File: src/rtl/jtag_apb_cmd_exec.sv
// JTAG-to-APB command executor: decodes an 88-bit command word, runs one or two
// APB4 transfers (32- or 48-bit payload) and returns a 49-bit {suberr, data} response.
module jtag_apb_cmd_exec #(
   parameter int unsigned TIMEOUT_CYCLES = 256
) (
   input  logic        clk,
   input  logic        rstn,
   input  logic        cmd_valid,
   input  logic [87:0] cmd,
   output logic        busy,
   output logic        resp_valid,
   output logic [48:0] resp,
   output logic        overrun,
   output logic [31:0] paddr,
   output logic        psel,
   output logic        penable,
   output logic        pwrite,
   output logic [31:0] pwdata,
   output logic [3:0]  pstrb,
   output logic [2:0]  pprot,
   input  logic        pready,
   input  logic [31:0] prdata,
   input  logic        pslverr
);

   typedef enum logic [1:0] {
      S_IDLE,
      S_SETUP,
      S_ACCESS,
      S_RESP
   } state_t;

   localparam int unsigned   CW       = (TIMEOUT_CYCLES > 2) ? $clog2(TIMEOUT_CYCLES) : 1;
   localparam logic [CW-1:0] CNT_LAST = CW'(TIMEOUT_CYCLES - 1);

   state_t        state_q;
   logic          beat_q;
   logic          d32_q;
   logic          wr_q;
   logic [15:0]   data_hi_q;
   logic [47:0]   rdata_q;
   logic          suberr_q;
   logic [CW-1:0] cnt_q;

   logic          busy_q;
   logic          resp_valid_q;
   logic [48:0]   resp_q;
   logic          overrun_q;
   logic [31:0]   paddr_q;
   logic          psel_q;
   logic          penable_q;
   logic          pwrite_q;
   logic [31:0]   pwdata_q;
   logic [3:0]    pstrb_q;

   logic [47:0]   rdata_d;
   logic          suberr_d;
   logic          last_beat;
   logic          timed_out;
   logic          unused_rsvd;

   assign unused_rsvd = ^cmd[55:51];

   // Read data and error status as they would stand if this ACCESS cycle completes.
   always_comb begin
      // NOTE: every always_comb output gets a default first so no path can infer a latch.
      rdata_d  = rdata_q;
      suberr_d = suberr_q | pslverr;
      if (!wr_q) begin
         if (beat_q) rdata_d[47:32] = prdata[15:0];
         else        rdata_d[31:0]  = prdata;
      end
   end

   assign last_beat = beat_q | d32_q;
   assign timed_out = (TIMEOUT_CYCLES != 0) && (cnt_q == CNT_LAST);

   always_ff @(posedge clk or negedge rstn) begin
      if (!rstn) begin
         state_q      <= S_IDLE;
         beat_q       <= 1'b0;
         d32_q        <= 1'b0;
         wr_q         <= 1'b0;
         data_hi_q    <= '0;
         rdata_q      <= '0;
         suberr_q     <= 1'b0;
         cnt_q        <= '0;
         busy_q       <= 1'b0;
         resp_valid_q <= 1'b0;
         resp_q       <= '0;
         overrun_q    <= 1'b0;
         paddr_q      <= '0;
         psel_q       <= 1'b0;
         penable_q    <= 1'b0;
         pwrite_q     <= 1'b0;
         pwdata_q     <= '0;
         pstrb_q      <= '0;
      end else begin
         // NOTE: sequential state uses non-blocking assignments so every register samples pre-edge values.
         resp_valid_q <= 1'b0;
         if (cmd_valid && state_q != S_IDLE) overrun_q <= 1'b1;

         case (state_q)
            S_IDLE: begin
               if (cmd_valid) begin
                  overrun_q <= 1'b0;
                  busy_q    <= 1'b1;
                  d32_q     <= cmd[50];
                  wr_q      <= cmd[49];
                  data_hi_q <= cmd[47:32];
                  rdata_q   <= '0;
                  suberr_q  <= 1'b0;
                  beat_q    <= 1'b0;
                  cnt_q     <= '0;
                  if (cmd[49] == cmd[48]) begin
                     // Neither or both of read/write: answer without touching the bus.
                     state_q      <= S_RESP;
                     resp_valid_q <= 1'b1;
                     resp_q       <= {cmd[49] & cmd[48], 48'h0};
                  end else begin
                     state_q   <= S_SETUP;
                     psel_q    <= 1'b1;
                     penable_q <= 1'b0;
                     pwrite_q  <= cmd[49];
                     paddr_q   <= cmd[87:56];
                     pwdata_q  <= cmd[31:0];
                     pstrb_q   <= cmd[49] ? 4'hF : 4'h0;
                  end
               end
            end

            S_SETUP: begin
               penable_q <= 1'b1;
               cnt_q     <= '0;
               state_q   <= S_ACCESS;
            end

            S_ACCESS: begin
               if (pready) begin
                  rdata_q  <= rdata_d;
                  suberr_q <= suberr_d;
                  if (!last_beat) begin
                     // psel stays high into the second SETUP for a back-to-back transfer.
                     beat_q    <= 1'b1;
                     penable_q <= 1'b0;
                     paddr_q   <= paddr_q + 32'd4;
                     pwdata_q  <= {16'h0, data_hi_q};
                     pstrb_q   <= wr_q ? 4'b0011 : 4'b0000;
                     state_q   <= S_SETUP;
                  end else begin
                     psel_q       <= 1'b0;
                     penable_q    <= 1'b0;
                     resp_valid_q <= 1'b1;
                     resp_q       <= {suberr_d, wr_q ? 48'h0 : rdata_d};
                     state_q      <= S_RESP;
                  end
               end else if (timed_out) begin
                  psel_q       <= 1'b0;
                  penable_q    <= 1'b0;
                  suberr_q     <= 1'b1;
                  resp_valid_q <= 1'b1;
                  resp_q       <= {1'b1, wr_q ? 48'h0 : rdata_q};
                  state_q      <= S_RESP;
               end else begin
                  cnt_q <= cnt_q + 1'b1;
               end
            end

            S_RESP: begin
               busy_q  <= 1'b0;
               state_q <= S_IDLE;
            end

            default: state_q <= S_IDLE;
         endcase
      end
   end

   assign busy       = busy_q;
   assign resp_valid = resp_valid_q;
   assign resp       = resp_q;
   assign overrun    = overrun_q;
   assign paddr      = paddr_q;
   assign psel       = psel_q;
   assign penable    = penable_q;
   assign pwrite     = pwrite_q;
   assign pwdata     = pwdata_q;
   assign pstrb      = pstrb_q;
   assign pprot      = 3'b000;

endmodule

File: config.mk
export PLATFORM = asap7
export DESIGN_NAME = jtag_apb_cmd_exec
export DESIGN_NICKNAME = d
export VERILOG_FILES = /design/src/rtl/jtag_apb_cmd_exec.sv
export SDC_FILE = /design/constraint.sdc
export NUM_CORES = 1
export LEC_CHECK = 0
export ABC_AREA = 1
export BUFFER_PORTS_ARGS = -buffer_cell BUFx4_ASAP7_75t_R
export CAP_MARGIN = 10
export CORE_MARGIN = 1
export CORE_UTILIZATION = 40
export CORNER = TC
export CTS_CLUSTER_DIAMETER = 25
export DETAILED_ROUTE_END_ITERATION = 6
export GPL_ROUTABILITY_DRIVEN = 0
export GPL_TIMING_DRIVEN = 0
export RECOVER_POWER = 25
export SKIP_CTS_REPAIR_TIMING = 1
export SYNTH_ARGS = -nofsm -noshare
export SYNTH_HDL_FRONTEND = slang
export SYNTH_SLANG_ARGS = --single-unit
File: constraint.sdc
# times in ps, capacitances in fF
create_clock -name clk -period 350 [get_ports clk]
set_clock_uncertainty 5 [all_clocks]
set_input_delay 17.5 -clock clk [delete_from_list [all_inputs] [get_ports clk]]
set_output_delay 17.5 -clock clk [all_outputs]
set_load 2 [all_outputs]
==> metrics.md, run 1 <==
| Metric | Value |
|---|---|
| YS warnings | `1` |
| Vias per inst | `6.39` |
| Core area | `438 um^2` |
| CTS root buffer | `BUFx4` |
| Setup crit start kind | `flop` |
| Detailed Place HPWL | `3550 um` |
| CTS Buffer Depth | `2` |
| Top cell type's share of synthesized area | `42.3%` |
| Post-route insts no fill | `2346` |
| Critical Path RT | `418 ps` |
| Total Die Area | `535 um^2` |
| I/O Buffers | `242` |
| Most frequent cell after synthesis | `INVx1` |
| Async S/R FF share, synth | `100%` |
| Total wire length | `4880 um` |
| Site Rows | `77` |
| Critical Path End Type | `flop` |
| Max Fclk | `2930 MHz` |
| Hold Path Depth | `5` |
| # diodes | `0` |
| Routed WL per cell | `2.08 um` |
| R2r startpoint | `state_q[0]$_DFFE_PN0P_` |
| Leak Pwr | `0.184 uW` |
| Power Total | `4230 uW` |
| Global-route wire length before repair | `6880 um` |
| DIE WIDTH | `23.1 um` |
| Clock slew at reported path FFs | `23 ps` |
| Largest net degree at the start of global routing | `79` |
| Status | `finished with violations` |
| Area of the mapped netlist | `178 um^2` |
| Initial core utilization | `40.8%` |
| Main flop type after synthesis | `DFFASRHQNx1` |
| VDD IR max | `6.97 mV` |
| Vias in the first global route | `12200` |
| Final period utilization | `97.4%` |
| Routed Antenna Nets | `0` |
| Worst skew pair latency | `97 ps` |
| Drt first pass iters | `3` |
| Hold slack | `-6.53 ps` |
| RSZ-0062 raised after global routing | `yes` |
| I/O Pins | `251` |
| CTS tree | `built` |
| Max Cap Viol | `0` |
| Top cells by count, synth | `217 x INVx1, 199 x DFFASRHQNx1, 147 x NOR2x1` |
| Crit Path Max Fanout | `10` |
| CTS sink count | `199` |
| Hold Startpoint | `cmd[75]` |
| First DRT Iteration DRCs | `265` |
| Post-Synthesis Cells | `1311` |
| CP Data Arrival Time | `409 ps` |
| R2R setup slack | `9 ps` |
| Final Max Slew Viols | `147` |
| Hold crit path type | `in -> reg` |
| Final Hold Violating Endpoints | `18` |
| Failing checks | `negative hold slack, max-slew violations` |
| Drt drc | `0` |
| R2r worst-path depth | `11` |
| Synth cell types | `32` |
| Post-layout util | `57.6%` |
| Number of synthesized register bits | `199` |
| Area leader, netlist | `DFFASRHQNx1` |
| H-tree depth | `4` |
| Gr usage total | `10.4%` |
| Crit path kind | `reg -> reg` |
| TritonCTS Buffers | `17` |
| Sequential fraction of the synthesis area | `42.3%` |
| Nets | `2306` |
| Area contributors post-synth | `DFFASRHQNx1 42%, OAI21x1 7.8%, NOR2x1 7.2%` |
| Vias | `15000` |
| Layout Area Growth over Synthesis | `41.3%` |
| Hold endpoint | `paddr[19]$_DFFE_PN0P_` |
| Final setup fails | `0` |
| Share of cells above drive strength 1 | `38.0%` |
| FF-to-FF End | `resp[5]$_DFFE_PN0P_` |
| Worst Tran Pin Value | `390 ps` |
| DP Cell Count | `1909` |
| Syn_area_per_cell | `0.136 um^2` |
| Final min period | `341 ps` |
| Relative slew slack | `-22.0%` |
| Grt total ovfl | `0` |
| Power Density | `16800 nW/um^2` |
| Die H | `23.1 um` |
[flip-flops by register name, indices dropped and copies added, names as in the netlist]
signal and cells:
resp 49, rdata_q 48, paddr 32, pwdata 32, data_hi_q 16, cnt_q 8, pstrb 2, state_q 2
beat_q 1, busy 1, d32_q 1, overrun 1, penable 1, psel 1, pwrite 1, resp_valid 1
suberr_q 1, wr_q 1
[metrics by stage]
stage | worst slack (ps) | setup TNS, ps | area (um^2)
finish | 9.11 | 0 | 252
global route | -1.11 | -2.30 | 252
CTS | -31.9 | -1556 | 222
detailed placement | -33.4 | -1404 | 217
global placement | -30.7 | -1179 | 216
floorplan | 22.1 | 0 | 187
[layout by cell type (no fill, tap or decap), types with 3 or more instances in the layout]
cell and n:
BUFx3 22, BUFx4f 4, BUFx6f 8, AOI21x1 35, BUFx4 243, BUFx2 460, OR3x1 7, TIELOx1 3
AND2x2 30, NAND3x1 55, NAND2x2 7, XOR2x2 6, INVx1 217, AOI22x1 27, INVx2 3, OAI22x1 50
NOR2x1 145, AO22x1 48, OAI21x1 120, OR2x2 3, NAND2x1 140, AO21x1 99, INVx3 6, BUFx8 3
TIEHIx1 199, BUFx10 17, DFFASRHQNx1 199, NOR2x2 5, AND3x1 13, OA21x2 9
[layer usage]
metal | up-vias | routed length (um) | global-route usage, %
M7 | - | 0 | 0
M6 | 0 | 0 | 0
M5 | 0 | 146 | 2.84
M4 | 152 | 416 | 3.64
M3 | 774 | 2550 | 21.3
M2 | 8308 | 1760 | 23.2
M1 | 5768 | - | -
[worst max path at each step]
| stage | cells past startpoint | slack [ps] | startpoint | to |
|---|---|---|---|---|
| after floorplan | 12 | 22 | state_q[1]$_DFFE_PN0P_ | resp[45]$_DFFE_PN0P_ |
| after global placement | 12 | -31 | state_q[1]$_DFFE_PN0P_ | resp[46]$_DFFE_PN0P_ |
| after detailed placement | 12 | -33 | state_q[1]$_DFFE_PN0P_ | resp[47]$_DFFE_PN0P_ |
| after CTS | 12 | -32 | state_q[1]$_DFFE_PN0P_ | resp[45]$_DFFE_PN0P_ |
| after global routing | 12 | -1 | state_q[1]$_DFFE_PN0P_ | resp[45]$_DFFE_PN0P_ |
| final | 11 | 9 | state_q[0]$_DFFE_PN0P_ | resp[5]$_DFFE_PN0P_ |
[where the power goes]
part / leakage [uW] / internal [uW] / switching, uW
Clock: 0.00685 / 257 / 250
Sequential: 0.0313 / 957 / 223
Combinational: 0.146 / 1090 / 1450
[kinds of logic (layout without fill, tap and decap cells)]
| kind of cell | count (synthesis) | after routing | share of synthesized area, % |
|---|---|---|---|
| and+or+nand+nor | 408 | 408 | 22.5 |
| AOI/OAI and AO/OA | 390 | 390 | 25.5 |
| buffers and inverters | 305 | 986 | 9.09 |
| DFF | 199 | 199 | 42.3 |
| xor gates and xnor gates | 7 | 7 | 0.629 |
| other | 2 | 202 | 0.0490 |
[area by class of cell]
type / instances / area [um^2]
Multi-Input combinational cell: 805 / 87.2
Tap cell: 154 / 4.49
Clock inverter: 6 / 0.510
Tie cell: 202 / 8.84
Clock buffer: 24 / 4.32
Sequential cell: 199 / 75.4
Fill cell: 2352 / 186
Timing Repair Buffer: 651 / 54.8
Buffer: 82 / 6.78
Inverter: 223 / 9.89
[worst max-delay path, stage by stage, from the launching register on]
cell and delay, ps:
DFFASRHQNx1 58, BUFx3 32, NAND2x2 27, INVx3 20, NAND2x2 17, AOI21x1 19, NOR2x2 22, BUFx3 24
BUFx3 21, BUFx4f 29, NAND3x1 16, NAND2x1 17
No activity file was read; power rests on OpenSTA's default activity.
==> inputs of run 2 (changes only) <==
--- a/config.mk
+++ b/config.mk
@@ -8,6 +8,8 @@
 export ABC_AREA = 1
 export BUFFER_PORTS_ARGS = -buffer_cell BUFx4_ASAP7_75t_R
 export CAP_MARGIN = 10
+export CELL_PAD_IN_SITES_DETAIL_PLACEMENT = 0
+export CELL_PAD_IN_SITES_GLOBAL_PLACEMENT = 1
 export CORE_MARGIN = 1
 export CORE_UTILIZATION = 40
 export CORNER = TC
@@ -15,6 +17,7 @@
 export DETAILED_ROUTE_END_ITERATION = 6
 export GPL_ROUTABILITY_DRIVEN = 0
 export GPL_TIMING_DRIVEN = 0
+export PLACE_DENSITY_LB_ADDON = 0.1
 export RECOVER_POWER = 25
 export SKIP_CTS_REPAIR_TIMING = 1
 export SYNTH_ARGS = -nofsm -noshare
==> metrics.md, run 2 (same netlist as run 1, synthesis figures left out) <==
| Metric | Value |
|---|---|
| Max Cap Viol | `0` |
| Grt total ovfl | `0` |
| Die H | `23.1 um` |
| WL M4 | `410 um` |
| CTS root buffer | `BUFx4` |
| Critical Path RT | `416 ps` |
| Setup tns final | `0 ps` |
| Crit path kind | `reg -> reg` |
| Switching Power | `1940 uW` |
| TritonCTS Buffers | `17` |
| Vias | `15100` |
| Drt first pass iters | `6` |
| Detailed Place HPWL | `3640 um` |
| Routed WL per cell | `2.10 um` |
| Final min period | `341 ps` |
| Worst Tran Pin Value | `347 ps` |
| M3 wire length | `2470 um` |
| Critical Path End Type | `flop` |
| Worst skew pair latency | `93 ps` |
| Initial core utilization | `40.8%` |
| Critical Path Max Stage Delay | `60 ps` |
| Max Fclk | `2930 MHz` |
| Max FFs per register | `49` |
| Status | `finished with violations` |
| Switching share of power | `45.2%` |
| Gr usage total | `10.8%` |
| Final setup fails | `0` |
| VDD IR max | `7.17 mV` |
| Relative slew slack | `-8.52%` |
| Vias per inst | `6.42` |
| Final Hold Violating Endpoints | `13` |
| Combinational group share of total power | `59.9%` |
| Failing checks | `negative hold slack, max-slew violations` |
| Top cell by count, worst path | `NAND2x1` |
| Vias in the first global route | `12300` |
| Total wire length | `4940 um` |
| # diodes | `0` |
| Wl on M2 | `1900 um` |
| Core area | `438 um^2` |
| Sequential Power Share | `27.5%` |
| Global-route wire length before repair | `7060 um` |
| Layout Area Growth over Synthesis | `41.9%` |
| R2r worst-path depth | `11` |
| Final setup margin | `8.62 ps` |
| Final period utilization | `97.5%` |
| First DRT Iteration DRCs | `218` |
| Final Max Slew Viols | `49` |
| Hold Path Depth | `5` |
| Largest net degree at the start of global routing | `65` |
| P_int | `2350 uW` |
| CP Data Arrival Time | `408 ps` |
| Post-Place Setup Slack | `-33.0 ps` |
| I/O Buffers | `242` |
| Clock network fraction of total power | `12.6%` |
| Leak Pwr | `0.186 uW` |
| CP max stage cell | `DFFASRHQNx1` |
| Clock slew at reported path FFs | `19 ps` |
| Most common cell after layout, fill and taps aside | `BUFx2` |
| Hold crit path type | `in -> reg` |
| Max Used Layer | `M5` |
| I/O Pins | `251` |
| Most frequent cells in the layout | `460 x BUFx2, 243 x BUFx4, 217 x INVx1` |
| CTS tree | `built` |
| Hold slack | `-12.8 ps` |
| Site Rows | `77` |
| Total Die Area | `535 um^2` |
| Post-layout util | `57.9%` |
| Crit Path Max Fanout | `10` |
| Drt drc | `0` |
| Share of cells above drive strength 1 | `38.0%` |
| Setup crit start kind | `flop` |
| Routed Antenna Nets | `0` |
| Cells along the critical path | `BUFx6f, INVx3, NAND2x2, NOR2x2, AND2x4, INVx1, AOI21x1, BUFx2, NAND2x1, NAND2x1, OAI21x1` |
| Power Density | `16900 nW/um^2` |
| DP Cell Count | `1910` |
| Nets | `2308` |
| H-tree depth | `4` |
| CTS Buffer Depth | `2` |
| DIE WIDTH | `23.1 um` |
| Post-route insts no fill | `2350` |
| CTS sink count | `199` |
run 2: cell types whose count changed in the layout (fill, tap and decap cells not counted), sizes merged:
cell  previous run  this run
INV            229       227
BUF            757       763
run 2: final timing paths:
kind / startpoint / end / slack, ps
min in group asynchronous: rstn / rdata_q[28]$_DFFE_PN0P_ / 21
hold / removal: cmd[78] / paddr[22]$_DFFE_PN0P_ / -13
setup reg to reg: state_q[1]$_DFFE_PN0P_ / paddr[17]$_DFFE_PN0P_ / 9
setup / recovery: state_q[1]$_DFFE_PN0P_ / paddr[17]$_DFFE_PN0P_ / 9
max in group asynchronous: rstn / pwdata[24]$_DFFE_PN0P_ / 54
hold reg to reg: psel$_DFFE_PN0P_ / psel$_DFFE_PN0P_ / 51
run 2: routing by layer:
metal | up-vias | global-route usage (%)
M5 | 0 | 3.50
M4 | 178 | 3.79
M7 | - | 0
M3 | 745 | 20.9
M1 | 5774 | -
M6 | 0 | 0
M2 | 8382 | 24.7
run 2: power groups by stage:
stage / Combinational, uW / Sequential, uW / Clock (uW)
CTS: 2330 / 1180 / 549
detailed placement: 2320 / 1190 / 0
global route: 2690 / 1200 / 572
finish: 2570 / 1180 / 539
floorplan: 1720 / 1170 / 0
global placement: 2300 / 1190 / 0
run 2: area by class of cell:
class | count | area [um^2]
repair buffers | 653 | 55.3
inverters | 223 | 9.90
plain buffers | 82 | 7.03
flip-flops and latches | 199 | 75.4
clock inverters | 4 | 0.350
tie cells | 202 | 8.84
clock buffers | 28 | 4.97
multi-input cells | 805 | 87.0
well taps | 154 | 4.49
fillers | 2505 | 185
run 2: metrics by stage:
stage | total power, uW | cell area, um^2
after floorplan | 2890 | 187
after global placement | 3500 | 216
after detailed placement | 3510 | 218
after CTS | 4060 | 223
after global routing | 4470 | 253
final | 4290 | 253
run 2: critical path: cells and delay by family (launching register included):
kind	cells	cell delay (ps)
simple gates	5	131
compound gates	2	24
buf+inv	4	92
flops	1	60
==> inputs of run 3 (changes only) <==
--- a/config.mk
+++ b/config.mk
@@ -18,7 +18,7 @@
 export GPL_ROUTABILITY_DRIVEN = 0
 export GPL_TIMING_DRIVEN = 0
 export PLACE_DENSITY_LB_ADDON = 0.1
-export RECOVER_POWER = 25
+export RECOVER_POWER = 100
 export SKIP_CTS_REPAIR_TIMING = 1
 export SYNTH_ARGS = -nofsm -noshare
 export SYNTH_HDL_FRONTEND = slang
==> metrics.md, run 3 (same netlist as run 1, synthesis figures left out) <==
| Metric | Value |
|---|---|
| Final period utilization | `97.6%` |
| Worst Tran Pin Value | `335 ps` |
| Vias per inst | `6.40` |
| I/O Buffers | `242` |
| Grt total ovfl | `0` |
| Max Fclk | `2930 MHz` |
| Hold slack | `-13.2 ps` |
| Max Cap Viol | `0` |
| Worst skew pair latency | `93 ps` |
| H-tree depth | `4` |
| Largest net degree at the start of global routing | `65` |
| Initial core utilization | `40.8%` |
| CTS sink count | `199` |
| Final min period | `342 ps` |
| Critical Path End Type | `flop` |
| Vias | `15000` |
| Global-route wire length before repair | `7060 um` |
| DIE WIDTH | `23.1 um` |
| Final Max Slew Viols | `30` |
| Combinational group share of total power | `59.9%` |
| VDD IR max | `7.17 mV` |
| CTS Buffer Depth | `2` |
| Switching Power | `1940 uW` |
| Routed Antenna Nets | `0` |
| Site Rows | `77` |
| Post-layout util | `57.8%` |
| Total wire length | `4940 um` |
| Drt first pass iters | `4` |
| Detailed Place HPWL | `3640 um` |
| Core area | `438 um^2` |
| Share of cells above drive strength 1 | `38.0%` |
| Drt drc | `0` |
| Final setup fails | `0` |
| Gr usage total | `10.8%` |
| Layout Area Growth over Synthesis | `41.7%` |
| Die H | `23.1 um` |
| Hold crit path type | `in -> reg` |
| I/O Pins | `251` |
| Register Area | `75.4 um^2` |
| Crit path kind | `reg -> reg` |
| Setup crit start kind | `flop` |
| Sequential Power Share | `27.6%` |
| Nets | `2308` |
| Power Total | `4290 uW` |
| Switching share of power | `45.2%` |
| # diodes | `0` |
| Placed Area | `218 um^2` |
| Leak Pwr | `0.186 uW` |
| Vias in the first global route | `12300` |
| CTS tree | `built` |
| First DRT Iteration DRCs | `229` |
| Clock slew at reported path FFs | `19 ps` |
| Status | `finished with violations` |
| P_int | `2350 uW` |
| CTS root buffer | `BUFx4` |
| TritonCTS Buffers | `17` |
| Total Die Area | `535 um^2` |
| Most frequent cells in the layout | `462 x BUFx2, 243 x BUFx4, 217 x INVx1` |
| Critical Path RT | `416 ps` |
| Crit Path Max Fanout | `10` |
| Filler cells | `2508` |
| Max FFs per register | `49` |
| Routed WL per cell | `2.10 um` |
| Power Density | `17000 nW/um^2` |
| Relative slew slack | `-4.68%` |
| Clock network fraction of total power | `12.6%` |
| Area of the multi-input gates | `87.0 um^2` |
| Most common cell after layout, fill and taps aside | `BUFx2` |
| Post-route cell area | `253 um^2` |
| Final Hold Violating Endpoints | `13` |
| CP Data Arrival Time | `408 ps` |
| Failing checks | `negative hold slack, max-slew violations` |
-- run 3: per-stage QoR --
step / setup WS [ps] / setup TNS (ps) / cells
final: 8.26 / 0 / 2350
after global routing: -1.62 / -4.64 / 2350
after CTS: -34.4 / -2135 / 1942
after detailed placement: -33.0 / -1744 / 1910
after global placement: -33.8 / -1690 / 1907
after floorplan: 22.1 / 0 / 1511
-- run 3: path summary, 6_finish.rpt --
kind | slack [ps] | endpoint | start | depth (start not counted)
max in group asynchronous | 28 | pwdata[24]$_DFFE_PN0P_ | rstn | 8
max reg2reg | 8 | paddr[17]$_DFFE_PN0P_ | state_q[1]$_DFFE_PN0P_ | 11
min in group asynchronous | 21 | rdata_q[28]$_DFFE_PN0P_ | rstn | 6
min | -13 | paddr[22]$_DFFE_PN0P_ | cmd[78] | 5
max | 8 | paddr[17]$_DFFE_PN0P_ | state_q[1]$_DFFE_PN0P_ | 11
min reg2reg | 51 | psel$_DFFE_PN0P_ | psel$_DFFE_PN0P_ | 1
-- run 3: final cells by class --
type | instances | share of cell area (%)
flip-flops and latches | 199 | 29.8
well taps | 154 | 1.78
multi-input cells | 805 | 34.4
clock buffers | 28 | 1.97
tie cells | 202 | 3.49
clock inverters | 4 | 0.138
plain buffers | 82 | 2.78
inverters | 223 | 3.91
repair buffers | 653 | 21.7
-- run 3: power by group through the flow --
| stage | Combinational, uW | Clock [uW] | Sequential [uW] |
|---|---|---|---|
| after CTS | 2330 | 549 | 1180 |
| after global placement | 2300 | 0 | 1190 |
| final | 2570 | 539 | 1180 |
| after floorplan | 1720 | 0 | 1170 |
| after detailed placement | 2320 | 0 | 1190 |
| after global routing | 2690 | 572 | 1200 |
-- run 3: routing by layer --
layer / global-route usage (%) / share of wire (%) / routed length, um / vias to the layer above
M4: 3.79 / 8.3 / 412 / 178
M7: 0 / 0 / 0 / -
M2: 24.7 / 38 / 1900 / 8360
M1: - / - / - / 5774
M3: 20.9 / 50 / 2470 / 721
M5: 3.50 / 3.3 / 162 / 0
M6: 0 / 0 / 0 / 0
-- run 3: worst max-delay path, cell delays in order (launching register included) --
cell and delay (ps):
DFFASRHQNx1 60, BUFx6f 25, INVx3 13, NAND2x2 24, NOR2x2 29, AND2x4 30, INVx1 12, AOI21x1 14
BUFx2 43, NAND2x1 31, NAND2x1 16, OAI21x1 9
